===== config.mk =====
export PLATFORM = asap7
export DESIGN_NAME = irq_sequencer
export DESIGN_NICKNAME = d
export VERILOG_FILES = /design/src/rtl/irq_sequencer.sv
export SDC_FILE = /design/constraint.sdc
export NUM_CORES = 1
export LEC_CHECK = 0
export BUFFER_PORTS_ARGS = -buffer_cell BUFx3_ASAP7_75t_R
export CORE_MARGIN = 1
export CORE_UTILIZATION = 55
export CORNER = WC
export DETAILED_ROUTE_END_ITERATION = 12
export GPL_TIMING_DRIVEN = 0
export PLACE_DENSITY = 0.73
export SLEW_MARGIN = 30
export SYNTH_ARGS = -nofsm -noshare
export SYNTH_HDL_FRONTEND = slang
export SYNTH_SLANG_ARGS = --single-unit

===== constraint.sdc =====
# times in ps, capacitances in fF
create_clock -name clk -period 480 [get_ports clk]
set_input_delay 48 -clock clk [delete_from_list [all_inputs] [get_ports clk]]
set_output_delay 48 -clock clk [all_outputs]
set_load 2 [all_outputs]

===== src/rtl/irq_sequencer.sv =====
// CPU-side interrupt sequencer: drains the pipeline, stacks PC/flags, vectors to the
// VIC handler and unwinds the stack on RETI. Every output is a flop.
module irq_sequencer #(
    parameter int NEST_DEPTH = 4,
    parameter int PC_W       = 32,
    parameter int CC_W       = 4
) (
    input  logic            clk,
    input  logic            rst,
    input  logic            i_vic_ctrl,
    input  logic [PC_W-1:0] i_vic_iaddr,
    input  logic [PC_W-1:0] i_pc,
    input  logic [CC_W-1:0] i_ccodes,
    input  logic            i_pipe_idle,
    input  logic            i_reti_dec,
    output logic            o_flush,
    output logic            o_pc_load,
    output logic [PC_W-1:0] o_pc_target,
    output logic            o_ccodes_load,
    output logic [CC_W-1:0] o_ccodes,
    output logic            o_irq_ack,
    output logic            o_reti,
    output logic [2:0]      o_depth,
    output logic [1:0]      o_err
);

    typedef enum logic [1:0] {S_IDLE, S_DRAIN, S_VECTOR, S_RETURN} state_e;

    localparam logic [2:0] MAX_DEPTH = 3'(NEST_DEPTH);

    state_e          state_q, state_d;
    logic [2:0]      depth_q, depth_d;
    logic [1:0]      err_q, err_d;
    logic            push;
    logic [2:0]      topIdx;

    logic            flush_d, pcLoad_d, ccLoad_d, ack_d, reti_d;
    logic [PC_W-1:0] pcTarget_d;
    logic [CC_W-1:0] cc_d;

    // Eight slots so the 3-bit depth indexes the array directly; only NEST_DEPTH are used.
    logic [PC_W-1:0] pcStack [8];
    logic [CC_W-1:0] ccStack [8];

    assign topIdx = depth_q - 3'd1;

    always_ff @(posedge clk or negedge rst) begin
        if (!rst) begin
            state_q       <= S_IDLE;
            depth_q       <= '0;
            err_q         <= '0;
            o_flush       <= 1'b0;
            o_pc_load     <= 1'b0;
            o_pc_target   <= '0;
            o_ccodes_load <= 1'b0;
            o_ccodes      <= '0;
            o_irq_ack     <= 1'b0;
            o_reti        <= 1'b0;
        end else begin
            state_q       <= state_d;
            depth_q       <= depth_d;
            err_q         <= err_d;
            o_flush       <= flush_d;
            o_pc_load     <= pcLoad_d;
            o_pc_target   <= pcTarget_d;
            o_ccodes_load <= ccLoad_d;
            o_ccodes      <= cc_d;
            o_irq_ack     <= ack_d;
            o_reti        <= reti_d;
        end
    end

    always_ff @(posedge clk) begin
        if (push) begin
            pcStack[depth_q] <= i_pc;
            ccStack[depth_q] <= i_ccodes;
        end
    end

    // RETI wins over a pending request so a tail-chained IRQ is taken after the return.
    always_comb begin
        state_d = state_q;
        depth_d = depth_q;
        err_d   = err_q;
        push    = 1'b0;
        case (state_q)
            S_IDLE: begin
                if (i_reti_dec) begin
                    if (depth_q != 3'd0) state_d = S_RETURN;
                    else                 err_d[1] = 1'b1;
                end else if (i_vic_ctrl) begin
                    if (depth_q < MAX_DEPTH) state_d = S_DRAIN;
                    else                     err_d[0] = 1'b1;
                end
            end
            S_DRAIN: begin
                if (!i_vic_ctrl) begin
                    state_d = S_IDLE;
                end else if (i_pipe_idle) begin
                    push    = 1'b1;
                    depth_d = depth_q + 3'd1;
                    state_d = S_VECTOR;
                end
            end
            S_VECTOR: state_d = S_IDLE;
            S_RETURN: begin
                depth_d = depth_q - 3'd1;
                state_d = S_IDLE;
            end
            default: state_d = S_IDLE;
        endcase
    end

    // Outputs are decoded from the state being entered so they line up with it once registered.
    always_comb begin
        flush_d    = 1'b0;
        pcLoad_d   = 1'b0;
        ccLoad_d   = 1'b0;
        ack_d      = 1'b0;
        reti_d     = 1'b0;
        pcTarget_d = '0;
        cc_d       = '0;
        case (state_d)
            S_DRAIN: flush_d = 1'b1;
            S_VECTOR: begin
                flush_d    = 1'b1;
                pcLoad_d   = 1'b1;
                ack_d      = 1'b1;
                pcTarget_d = i_vic_iaddr;
            end
            S_RETURN: begin
                flush_d    = 1'b1;
                pcLoad_d   = 1'b1;
                ccLoad_d   = 1'b1;
                reti_d     = 1'b1;
                pcTarget_d = pcStack[topIdx];
                cc_d       = ccStack[topIdx];
            end
            default: ;
        endcase
    end

    assign o_depth = depth_q;
    assign o_err   = err_q;

endmodule


==> Yosys cells after proc, flatten, opt, wreduce, memory -nomap -nowiden <==
Memory sizes are Yosys's and may differ from the RTL's.
Index checks and enable logic that the tools add are counted.
{ "classes": {"shifts": 0, "muxes": 21, "reduce_logical": 9, "n_addsub": 2, "multipliers": 0, "n_eq_ne": 8, "magnitude_cmp": 1, "n_div": 0, "bitwise_logic": 3} }
{ "ops": {"columns": ["cell", "n"], "rows": [
  ["32-bit one-hot mux with 2 select lines", 1],
  ["2-bit 2-to-1 mux", 6],
  ["1-bit 2-to-1 mux", 9],
  ["2-bit == test (second input constant)", 4],
  ["3-bit 2-to-1 mux", 2],
  ["2-bit one-hot mux with 3 select lines", 1],
  ["3-bit one-hot mux with 2 select lines", 1],
  ["3-bit AND reduction", 2],
  ["2-bit by 1-bit == test with 1-bit output (second input constant)", 2],
  ["4-bit 2-to-1 mux", 1],
  ["2-bit != test (second input constant)", 2],
  ["4-bit AND reduction", 1],
  ["2-bit OR reduction", 2],
  ["3-bit by 1-bit adder with 3-bit output (second input constant)", 1],
  ["3-bit less-than comparator (second input constant)", 1],
  ["1-bit NOT", 3],
  ["3-bit nonzero test", 1],
  ["3-bit OR reduction", 1],
  ["3-bit by 1-bit subtractor with 3-bit output (second input constant)", 1],
  ["2-bit logical NOT", 1],
  ["2-bit nonzero test", 1]
]} }
{ "totals": {"word_cells": 56, "register_bits": 47, "out_inout_bits": 46, "mem_bits_ro": 0, "latch_bits": 0, "mem_count": 2, "ramBits": 288, "in_bits": 73} }
{ "memory_table": {"columns": ["name", "depth", "word_bits", "rd", "rd_clocked_by_memory_dff", "write_ports", "line", "text"], "rows": [
  ["pcStack", 8, 32, 1, 0, 1, "42", "logic [PC_W-1:0] pcStack [8];"],
  ["ccStack", 8, 4, 1, 0, 1, "43", "logic [CC_W-1:0] ccStack [8];"]
]} }

==> Depth between registers and ports, before layout <==
Gate-level depths: netlist of run 1.
{ "depth": {"word_depth": 8, "depth_mapped": 8, "ltp_nobuf": 4} }

==> Worst setup path before layout of run 1 <==
No wires, ideal clock.
{ "synth_timing": {"path_kind": "register to register", "from": "reg state_q[0]", "to": "mem pcStack[5][0]", "slack_ps": 84.5, "t_arrival_ps": 367.0, "n_path_buf": 2, "stages_incl_launch_ff": 7, "synth_period_minus_slack_ps": 395.5, "setup_ps": 28.5, "required_ps": 451.5, "cell_sequence": "DFFASRHQNx1 INVx2 AND5x2 BUFx12f BUFx12f AND3x1 AO21x2"} }
{ "synth_between": {"elab_chain_cells": 4} }
{ "synth_rtl": {"columns": ["item", "line", "text"], "rows": [
  ["start, declared", "31", "state_e state_q, state_d;"],
  ["start signal, assigned", "60", "state_q <= state_d;"],
  ["2-bit by 1-bit == test with 1-bit output", "86", "case (state_q)"],
  ["1-bit 2-to-1 mux", "86", null],
  ["1-bit 2-to-1 mux", "74", "if (push) begin"],
  ["1-bit 2-to-1 mux (implied by the code)", "75", "pcStack[depth_q] <= i_pc;"],
  ["end, declared", "42", null]
]} }
No other way between the ends.

==> Worst setup path in the final report of run 1 <==
{ "layout_timing": {"from": "reg depth_q[2] (netlist: o_depth[2])", "to": "reg o_pc_target[20]"} }
{ "layout_between": {"elab_chain_cells": 7, "word_cells_on_any_way": 12, "classes_between": "add/sub (1); order compare (1); eq/ne (2); mux (6); reduce/logical (1); memory (1)"} }
{ "layout_rtl": {"columns": ["item", "line", "text"], "rows": [
  ["start, declared", "32", "logic [2:0] depth_q, depth_d;"],
  ["start signal, assigned", "61", "depth_q <= depth_d;"],
  ["3-bit less-than comparator", "92", "if (depth_q < MAX_DEPTH) state_d = S_DRAIN;"],
  ["2-bit 2-to-1 mux", "92", null],
  ["2-bit 2-to-1 mux", "91", "end else if (i_vic_ctrl) begin"],
  ["2-bit 2-to-1 mux", "88", "if (i_reti_dec) begin"],
  ["2-bit one-hot mux with 3 select lines", "86", null],
  ["2-bit == test", "123", "case (state_d)"],
  ["32-bit one-hot mux with 2 select lines *", "123", null],
  ["net pcTarget_d[20]", "38", "logic [PC_W-1:0] pcTarget_d;"],
  ["end signal, assigned", "65", "o_pc_target <= pcTarget_d;"],
  ["end, declared", "18", "output logic [PC_W-1:0] o_pc_target,"]
]} }
The timed path passes the listed nets; every way through them passes the cells marked *.
A chain may end at the register's enable or synchronous reset.

==> results of run 1 <==
-- cells in the mapped netlist (34+ instances only) --
cell / number
AO21x1: 198
BUFx3: 43
NOR2x1: 94
OR3x1: 34
INVx1: 195
AOI21x1: 71
BUFx2: 83
DFFASRHQNx1: 46
AO21x2: 68
AND3x1: 115
DFFHQNx1: 252
NAND2x1: 95
OA21x2: 42
OA211x2: 58
-- metal layers --
layer  vias up  routed length, um
M1        5921                  -
M2        8442               1856
M3        1149               2543
M4         171                676
M6           0                  0
M5           0                169
M7           -                  0
-- area by class of cell --
class,instances,share of cell area
clock buffer,70,0.04054
timing repair buffer,289,0.09355
tie,46,0.008228
multi-input combinational,890,0.3591
buffer,170,0.07393
sequential,298,0.3718
tap,142,0.01693
inverter,199,0.03595
-- state kept, by name, summed over array words and instances (netlist names) --
name and cells:
ccStack 28, o_reti 1, o_pc_load 1, o_depth 3, pcStack 224, o_irq_ack 1
o_pc_target 32, state_q 1, o_err 2, o_flush 1, o_ccodes 4
-- what timing repair did --
item                                    4_1_cts  5_1_grt
endpoints found under the setup margin        2        3
hold endpoints to repair                    335       24
hold buffers                                162       11
-- stage by stage --
stage                 util  cells  hold slack (ps)
global placement    0.6008   1863            76.67
floorplan                -   1605            19.75
global route        0.6617   2104          0.01328
detailed placement  0.6009   1863            77.51
finish              0.6617   2104            5.591
CTS                 0.6595   2093          0.09773
-- worst min path at each step --
| stage | endpoint | slack [ps] | cells after the start |
|---|---|---|---|
| final | pcStack[3][2]$_DFFE_PP_ | 6 | 4 |
| after global routing | ccStack[3][2]$_DFFE_PP_ | 0.01 | 4 |
| after detailed placement | pcStack[1][31]$_DFFE_PP_ | 78 | 1 |
| after global placement | pcStack[1][31]$_DFFE_PP_ | 77 | 1 |
| after CTS | pcStack[2][29]$_DFFE_PP_ | 0.1 | 4 |
| after floorplan | o_ccodes[0]$_DFF_PN0_ | 20 | 0 |
-- cells by family (layout without fill, tap and decap cells) --
| kind of cell | after synthesis | count (layout) | synth area share |
|---|---|---|---|
| AO/OA/AOI/OAI | 510 | 510 | 0.2604 |
| other | 1 | 46 | 0.0002126 |
| flip-flops | 298 | 298 | 0.4418 |
| buffers and inverters | 371 | 728 | 0.1314 |
| XOR/XNOR | 3 | 3 | 0.002338 |
| AND/OR/NAND/NOR | 377 | 377 | 0.1639 |
-- power breakdown --
group	internal, mW	switching (mW)	total (mW)
sequential	1.02	0.136	1.16
clock	0.294	0.207	0.502
combinational	0.719	0.670	1.39
total	2.04	1.01	3.05
-- placed cells by master (no fill, tap or decap), drive strengths merged --
cell       count
AND2          27
AND5           3
INV          199
DFFASRHQN     46
OR4            1
OR2            3
AO221         25
DFFHQN       252
AO22           1
OR3           34
AOI22          3
OA211         58
AOI21         71
XNOR2          3
NAND2         97
TIEHI         46
OR5            1
NOR2          94
AO32          32
AND4           2
AO222         11
AND3         115
AO21         266
OA21          42
OAI21          1
BUF          529
-- critical path, delay by kind of cell (launching register included) --
kind | cells | cell delay, ps
buffers and inverters | 6 | 226
DFF | 1 | 92
AOI/OAI and AO/OA | 2 | 103
==> run_results.csv, run 1 <==
group,metric,value,unit
layout,regArea,90.92,sq um
global_route,grt_use_m4,0.04000,
floorplanning,fp.coreArea,369.6,sq um
critical_path,cp_data_required_time,586,ps
yosys,synth_top_flop_cell,"DFFHQNx1",
sta,actual_transition_at_the_worst_max_transition_pin,124.9,ps
critical_path,ff2ff_setup_slack,16,ps
min_path,worst_hold_startpoint,"i_pc[2]",
critical_path,worstPathCellList,"BUFx6f -> INVx2 -> BUFx4f -> OA211x2 -> BUFx3 -> BUFx6f -> AO32x1 -> BUFx3",
placement,globalplace.congestion,0.6049,
detailed_routing,dr.pass1.iters,6,
sta,finalClockSkew,10.26,ps
layout,fill_cells,1955,
placement,place.port_buffers,116,
sta,grt_setup_unrepaired,"no",
layout,post-route-cell-area,244.5,sq um
yosys,synth-warning-count,1,
detailed_routing,postRouteAntennaNets,0,
critical_path,rr_endpoint,"o_pc_target[20]$_DFF_PN0_",
yosys,post_synth_inst_count,1560,
global_route,top_usage_layer,"M2",
critical_path,critical-path-max-stage-delay,92,ps
yosys,synth_area_per_cell,0.1319,sq um
detailed_routing,wl_per_cell,2.493,um
cts,cts_setup_buffers,0,
critical_path,endpoint_kind,"flip-flop",
yosys,synth.ff_latch_count,298,
floorplanning,ioPinCount,119,
detailed_routing,post_drt_via_cell_ratio,7.454,
min_path,path_class_of_the_lowest_slack_min_delay_path,"input pin to flip-flop",
global_route,grt_first_pass_wirelength,7851,um
layout,multi_input_area,87.80,sq um
cts,tritoncts,"done",
sta,final_critical_path_setup_slack,16.02,ps
cts,htree_num_levels,2,
critical_path,cp-start-kind,"flip-flop",
sta,fmax,2.155,GHz
placement,preCtsSetupSlack,24.49,ps
global_route,grt_usage,0.1377,
critical_path,worst-path-max-fanout,19,
run_status,run_status,"finished clean",
global_route,grt_start_max_net_pins,47,
layout,final_net_count,2006,
floorplanning,row_count,71,
placement,post_dp_cell_area,222.1,sq um
power_and_ir_drop,irDropWorstVdd,3.867,mV
detailed_routing,detail_route.drc_violations,0,
critical_path,timing.rr.start,"o_depth[2]$_DFFE_PN0P_",
power_and_ir_drop,p_leak,3079,nW
yosys,synthDominantCellAreaShare,0.3571,
critical_path,slowest_stage,"DFFASRHQNx1",
yosys,netlist.top_cell.by_area,"DFFHQNx1",
cts,clock_tree.buffer_depth,3,
layout,final_layout_size_suffix_gt1_frac,0.3823,
detailed_routing,via_count,15680,
cts,clkLatencyLatePin,141,ps
layout,area_delta_synth_final,18.83,%
sta,slew_headroom,0.6096,
critical_path,class_of_the_most_critical_setup_path,"flip-flop to flip-flop",
cts,numClockSinks,298,
job,timing.max_cap.violations,0,
sta,final_period_minus_worst_setup_slack,464.0,ps
yosys,netlist_area,205.8,sq um
critical_path,cp-endpoint,"o_pc_target[20]$_DFF_PN0_",
floorplanning,fp.dieH,21.34,um
layout,n_antenna_cell,0,
sta,fin_crit_sh,0.9666,
detailed_routing,detail_route.iter0.violations,331,
cts,cts-buffers-inserted,39,
global_route,groute.layer.m2.usage,0.3118,
floorplanning,starting_density,0.5568,
critical_path,r2r_cell_count,8,
detailed_routing,route.final.wire_length,5246,um
cts,ctsRootBufferMaster,"BUFx4",
critical_path,worstPathArrival,570,ps
yosys,async_reset_ff_frac,0.1544,
sta,setup_viol,0,
sta,setup_tns,0,ps
sta,maxSlewViolCount,0,
floorplanning,die_area,455.5,sq um
power_and_ir_drop,design_power_total,3.052,mW
global_route,groute.layer.m3.usage,0.2866,
yosys,seq_area_frac_synth,0.4418,
floorplanning,die_x,21.34,um
global_route,grt_overflow,0,
global_route,number_of_global_route_vias_before_repair,14490,
yosys,ys_types,37,
yosys,post_synth_main_area_contributors,"DFFHQNx1, DFFASRHQNx1, AO21x1",
placement,post-dp-hpwl,3577,um
cts,cts.clk_slew.worst_paths,23,ps
power_and_ir_drop,p_per_area,12480,nW/um^2
critical_path,worst_setup_startpoint,"o_depth[2]$_DFFE_PN0P_",
sta,finalHoldViolations,0,
Power figures use the tool's default switching activity.
==> run 2: changes to the inputs <==
==> constraint.sdc (replaced) <==
# times in ps, capacitances in fF
create_clock -name clk -period 480 [get_ports clk]
set_input_delay 24 -clock clk [delete_from_list [all_inputs] [get_ports clk]]
set_output_delay 24 -clock clk [all_outputs]
set_load 2 [all_outputs]
==> run 2 against run 1 <==
Effect of this change: fmax rose by 0.20%; final cell count up 4.1%; sequential share of layout area fell by 0.93 points; sequential power barely moved; power up 1.8%; count of clock-buffer cells in the layout stayed put; die area unchanged; clock skew increased by 0.64 ps; global-route usage up 0.30 points; hold slack gained 1.9 ps; combinational power up 4%; critical path depth up 1; largest cell class unchanged; highest routed layer is now M7.
==> run_results.csv, run 2 (synthesized netlist as in run 1, its figures left out) <==
group,metric,value,unit
sta,fin_crit_sh,0.9647,
placement,post_dp_cell_area,222.1,sq um
cts,clkLatencyLatePin,142,ps
sta,setup_viol,0,
layout,reg_top3,"pcStack: 224 flops, o_pc_target: 32 flops, ccStack: 28 flops",
layout,final_layout_size_suffix_gt1_frac,0.4082,
critical_path,endpoint_kind,"flip-flop",
detailed_routing,m3RoutedLength,2606,um
critical_path,cp-start-kind,"flip-flop",
floorplanning,die_x,21.34,um
layout,final_common_cell,"BUFx2",
critical_path,worst-path-max-fanout,10,
critical_path,worstPathCellList,"BUFx6f -> INVx2 -> BUFx4f -> OA211x2 -> BUFx3 -> BUFx6f -> AO32x1 -> BUFx2 -> BUFx3",
floorplanning,die_area,455.5,sq um
floorplanning,row_count,71,
critical_path,cp_data_required_time,587,ps
critical_path,slowest_stage,"DFFASRHQNx1",
detailed_routing,via_count,16140,
cts,ctsRootBufferMaster,"BUFx4",
global_route,grt_usage,0.1406,
layout,n_antenna_cell,0,
layout,postLayoutCoreUtil,0.6787,
placement,post-dp-hpwl,3577,um
cts,htree_num_levels,2,
critical_path,critical-path-max-stage-delay,92,ps
cts,numClockSinks,298,
layout,post-route-cell-area,250.8,sq um
cts,tritoncts,"done",
cts,clock_tree.buffer_depth,3,
detailed_routing,dr.max_layer_used,"M7",
detailed_routing,detail_route.iter0.violations,280,
sta,finalClockSkew,10.90,ps
layout,area_delta_synth_final,21.89,%
power_and_ir_drop,irDropWorstVdd,3.867,mV
floorplanning,fp.dieH,21.34,um
min_path,path_class_of_the_lowest_slack_min_delay_path,"input pin to flip-flop",
detailed_routing,dr.pass1.iters,4,
cts,cts.clk_slew.worst_paths,23,ps
sta,slew_headroom,0.6233,
placement,preCtsSetupSlack,24.49,ps
power_and_ir_drop,p_per_area,12390,nW/um^2
sta,setup_tns,0,ps
layout,final_net_count,2092,
sta,maxSlewViolCount,0,
global_route,number_of_global_route_vias_before_repair,14950,
detailed_routing,wl_per_cell,2.444,um
detailed_routing,wl_m2,1860,um
run_status,run_status,"finished clean",
detailed_routing,post_drt_via_cell_ratio,7.372,
placement,globalplace.congestion,0.6049,
sta,actual_transition_at_the_worst_max_transition_pin,120.5,ps
sta,grt_setup_unrepaired,"no",
sta,final_critical_path_setup_slack,16.92,ps
global_route,grt_first_pass_wirelength,8024,um
cts,cts-buffers-inserted,39,
detailed_routing,postRouteAntennaNets,0,
sta,fmax,2.159,GHz
critical_path,cp.buffers_inverters,7,
placement,place.port_buffers,116,
floorplanning,fp.coreArea,369.6,sq um
floorplanning,starting_density,0.5568,
layout,register_containing_the_most_flip_flops_in_the_final_layout,"pcStack",
job,timing.max_cap.violations,0,
critical_path,class_of_the_most_critical_setup_path,"flip-flop to flip-flop",
detailed_routing,detail_route.drc_violations,0,
power_and_ir_drop,p_leak,3181,nW
layout,layout_common_cells,"BUFx2, DFFHQNx1, AO21x1, INVx1, BUFx3",
critical_path,critical_path.top_delay_family,"buffers and inverters",
global_route,grt_overflow,0,
power_and_ir_drop,design_power_total,3.108,mW
global_route,grt_start_max_net_pins,47,
detailed_routing,route.final.wire_length,5352,um
cts,cts_setup_buffers,0,
critical_path,worstPathArrival,570,ps
detailed_routing,detailroute.wirelength.m4,699,um
layout,flip_flop_count_of_the_largest_register_after_layout,224,
sta,finalHoldViolations,0,
floorplanning,ioPinCount,119,
sta,final_period_minus_worst_setup_slack,463.1,ps
==> run 2: cell types whose count changed in the layout (fill, tap and decap cells not counted) <==
| cell | change |
|---|---|
| BUFx2 | +85 |
| BUFx3 | +1 |
==> run 2: per-stage QoR <==
stage	hold slack, ps	cells
finish	7.514	2190
global placement	68.57	1863
detailed placement	69.67	1863
CTS	0.08120	2188
global route	0.1106	2190
floorplan	-4.248	1605
==> run 2: power breakdown <==
| part | total (mW) | leakage, nW | internal [mW] | switching, mW |
|---|---|---|---|---|
| Sequential | 1.16 | 857 | 1.02 | 0.136 |
| Clock | 0.502 | 178 | 0.294 | 0.208 |
| Combinational | 1.45 | 2150 | 0.759 | 0.685 |
==> run 2: what timing repair did <==
action / in CTS / in global routing
endpoints found under the hold margin: 335 / 5
hold buffers: 255 / 3
endpoints found under the setup margin: 0 / 18
==> run 2: worst paths after layout <==
check	endpoint	slack (ps)	depth (start not counted)	start
setup / recovery	o_pc_target[20]$_DFF_PN0_	17	9	o_depth[2]$_DFFE_PN0P_
hold / removal	pcStack[0][13]$_DFFE_PP_	8	5	i_pc[13]
setup reg to reg	o_pc_target[20]$_DFF_PN0_	17	9	o_depth[2]$_DFFE_PN0P_
hold reg to reg	pcStack[1][31]$_DFFE_PP_	80	1	pcStack[1][31]$_DFFE_PP_
max in group asynchronous	o_pc_target[15]$_DFF_PN0_	414	6	rst
min in group asynchronous	o_ccodes[2]$_DFF_PN0_	15	6	rst
==> run 2: final cells by class <==
class | count | area [sq um]
Fill cell | 1946 | 118.7
Sequential cell | 298 | 90.92
Multi-Input combinational cell | 890 | 87.80
Timing Repair Buffer | 374 | 29.07
Buffer | 171 | 18.17
Clock buffer | 70 | 9.914
Inverter | 199 | 8.792
Tap cell | 142 | 4.141
Tie cell | 46 | 2.012
==> run 2: metal layers <==
metal | global-route usage | vias up
M7 | 0 | -
M6 | 0 | 2
M5 | 0.03472 | 2
M4 | 0.03880 | 169
M3 | 0.2934 | 1159
M2 | 0.3172 | 8719
M1 | - | 6093
==> run 2: worst reg2reg max path, stage delays in order, from the launching register on <==
cell and delay, ps:
DFFASRHQNx1 92, BUFx6f 40, INVx2 17, BUFx4f 40
OA211x2 55, BUFx3 49, BUFx6f 45, AO32x1 41
BUFx2 27, BUFx3 22
==> run 3: changes to the inputs <==
- CORE_UTILIZATION: 55 -> 54
- PLACE_DENSITY: 0.73 -> 0.74
- clock period: 480 -> 380 ps (I/O delays scaled with it)
==> run 3 against run 2 <==
Effect of this change: first-iteration DRC count grew 53%; the flow now finishes with violations (negative setup slack); clock skew is 0.11 ps lower; final cell count is 5.3% higher; worst setup slack got worse by 65 ps; non-clock buffer count increased by 116.
==> run_results.csv, run 3 (synthesized netlist as in run 1, its figures left out) <==
group,metric,value,unit
cts,cts-buffers-inserted,38,
min_path,path_class_of_the_lowest_slack_min_delay_path,"input pin to flip-flop",
layout,area_delta_synth_final,35.09,%
sta,final_period_minus_worst_setup_slack,428.3,ps
sta,finalClockSkew,10.79,ps
detailed_routing,dr.pass1.iters,4,
detailed_routing,wl_per_cell,2.719,um
global_route,number_of_global_route_vias_before_repair,15140,
sta,fmax,2.335,GHz
sta,setup_viol,296,
placement,post_dp_cell_area,222.8,sq um
cts,ctsRootBufferMaster,"BUFx4",
sta,final_critical_path_setup_slack,-48.27,ps
floorplanning,row_count,72,
detailed_routing,postRouteAntennaNets,0,
sta,setup_tns,-9309,ps
placement,preCtsSetupSlack,-82.43,ps
power_and_ir_drop,p_per_area,15120,nW/um^2
cts,clkLatencyLatePin,145,ps
layout,postLayoutCoreUtil,0.7336,
power_and_ir_drop,irDropWorstVdd,5.815,mV
cts,tritoncts,"done",
sta,final.hold.worst_slack,7.144,ps
layout,reg_top3,"pcStack: 224 flops, o_pc_target: 32 flops, ccStack: 28 flops",
layout,final_net_count,2207,
layout,register_containing_the_most_flip_flops_in_the_final_layout,"pcStack",
cts,htree_num_levels,2,
layout,final_layout_size_suffix_gt1_frac,0.4510,
cts,numClockSinks,298,
detailed_routing,detail_route.iter0.violations,427,
sta,slew_headroom,0.6920,
layout,multi_input_area,90.31,sq um
placement,post-dp-hpwl,3588,um
critical_path,cp-start-kind,"flip-flop",
cts,clock_tree.buffer_depth,3,
power_and_ir_drop,p_leak,4097,nW
critical_path,endpoint_kind,"flip-flop",
placement,numPlacedInstances,1867,
sta,finalHoldViolations,0,
layout,layout_common_cells,"BUFx2, DFFHQNx1, AO21x1, INVx1, BUFx3",
critical_path,worstPathArrival,538,ps
global_route,grt_start_max_net_pins,20,
detailed_routing,post_drt_via_cell_ratio,7.554,
global_route,grt_first_pass_wirelength,8436,um
layout,flip_flop_count_of_the_largest_register_after_layout,224,
detailed_routing,detail_route.drc_violations,0,
cts,cts.clk_slew.worst_paths,23,ps
floorplanning,die_area,463.2,sq um
floorplanning,ioPinCount,119,
critical_path,cp_data_required_time,490,ps
global_route,grt_overflow,0,
job,timing.max_cap.violations,0,
power_and_ir_drop,design_power_total,4.204,mW
sta,actual_transition_at_the_worst_max_transition_pin,98.56,ps
detailed_routing,route.final.wire_length,6271,um
layout,post-route-cell-area,278.0,sq um
run_status,violations,"negative setup slack",
critical_path,worst-path-max-fanout,6,
floorplanning,fp.coreArea,379.0,sq um
floorplanning,die_x,21.52,um
layout,final_cells,2306,
layout,fill_cells,1757,
sta,fin_crit_sh,1.127,
layout,regArea,90.92,sq um
critical_path,class_of_the_most_critical_setup_path,"flip-flop to flip-flop",
sta,maxSlewViolCount,0,
run_status,run_status,"finished, violations left",
sta,grt_setup_unrepaired,"yes",
floorplanning,starting_density,0.5430,
layout,n_antenna_cell,0,
global_route,grt_usage,0.1485,
placement,globalplace.congestion,0.6058,
placement,place.port_buffers,116,
layout,final_common_cell,"BUFx2",
detailed_routing,via_count,17420,
floorplanning,fp.dieH,21.52,um
==> run 3: final timing paths <==
path	cells after the start	from	slack, ps	end
max reg2reg	6	state_q[0]$_DFF_PN0_	-48	o_depth[2]$_DFFE_PN0P_
min	6	i_vic_iaddr[22]	7	o_pc_target[22]$_DFF_PN0_
min reg2reg	1	pcStack[1][31]$_DFFE_PP_	83	pcStack[1][31]$_DFFE_PP_
max in group asynchronous	7	rst	301	o_pc_target[19]$_DFF_PN0_
max	6	state_q[0]$_DFF_PN0_	-48	o_depth[2]$_DFFE_PN0P_
min in group asynchronous	7	rst	27	o_err[1]$_DFFE_PN0P_
==> run 3: area by class of cell <==
class | count | share of cell area
clock buffer | 68 | 0.03566
sequential | 298 | 0.3271
multi-input combinational | 890 | 0.3249
timing repair buffer | 518 | 0.1720
tap | 144 | 0.01510
buffer | 143 | 0.08596
inverter | 199 | 0.03215
tie | 46 | 0.007238
==> run 3: layer usage <==
layer / track usage / wire [um] / share of wire / up-vias
M7: 0 / 14 / 0.0022 / -
M1: - / - / - / 6322
M4: 0.03052 / 898 / 0.14 / 210
M5: 0.03492 / 235 / 0.037 / 6
M3: 0.3169 / 3113 / 0.50 / 1554
M6: 0 / 10 / 0.0016 / 4
M2: 0.3386 / 1999 / 0.32 / 9324
==> run 3: what timing repair did <==
| item | 4_1_cts | 5_1_grt |
|---|---|---|
| gates resized for setup | 218 | 181 |
| gates cloned | 18 | 24 |
| hold buffers | 260 | 34 |
| setup buffers | 26 | 41 |
| hold endpoints to repair | 336 | 34 |
| pin swaps | 18 | 64 |
| setup endpoints to repair | 269 | 297 |
==> run 3: where the power goes <==
group	switching (mW)	internal, mW
clock	0.267	0.375
combinational	0.958	1.13
sequential	0.182	1.29
total	1.41	2.79
==> run 3: critical path, cell delays in order, from the launching register on <==
cell	delay, ps
DFFASRHQNx1	111
INVx2	38
BUFx2	38
AND4x2	74
BUFx3	49
AO22x1	44
XNOR2x2	38
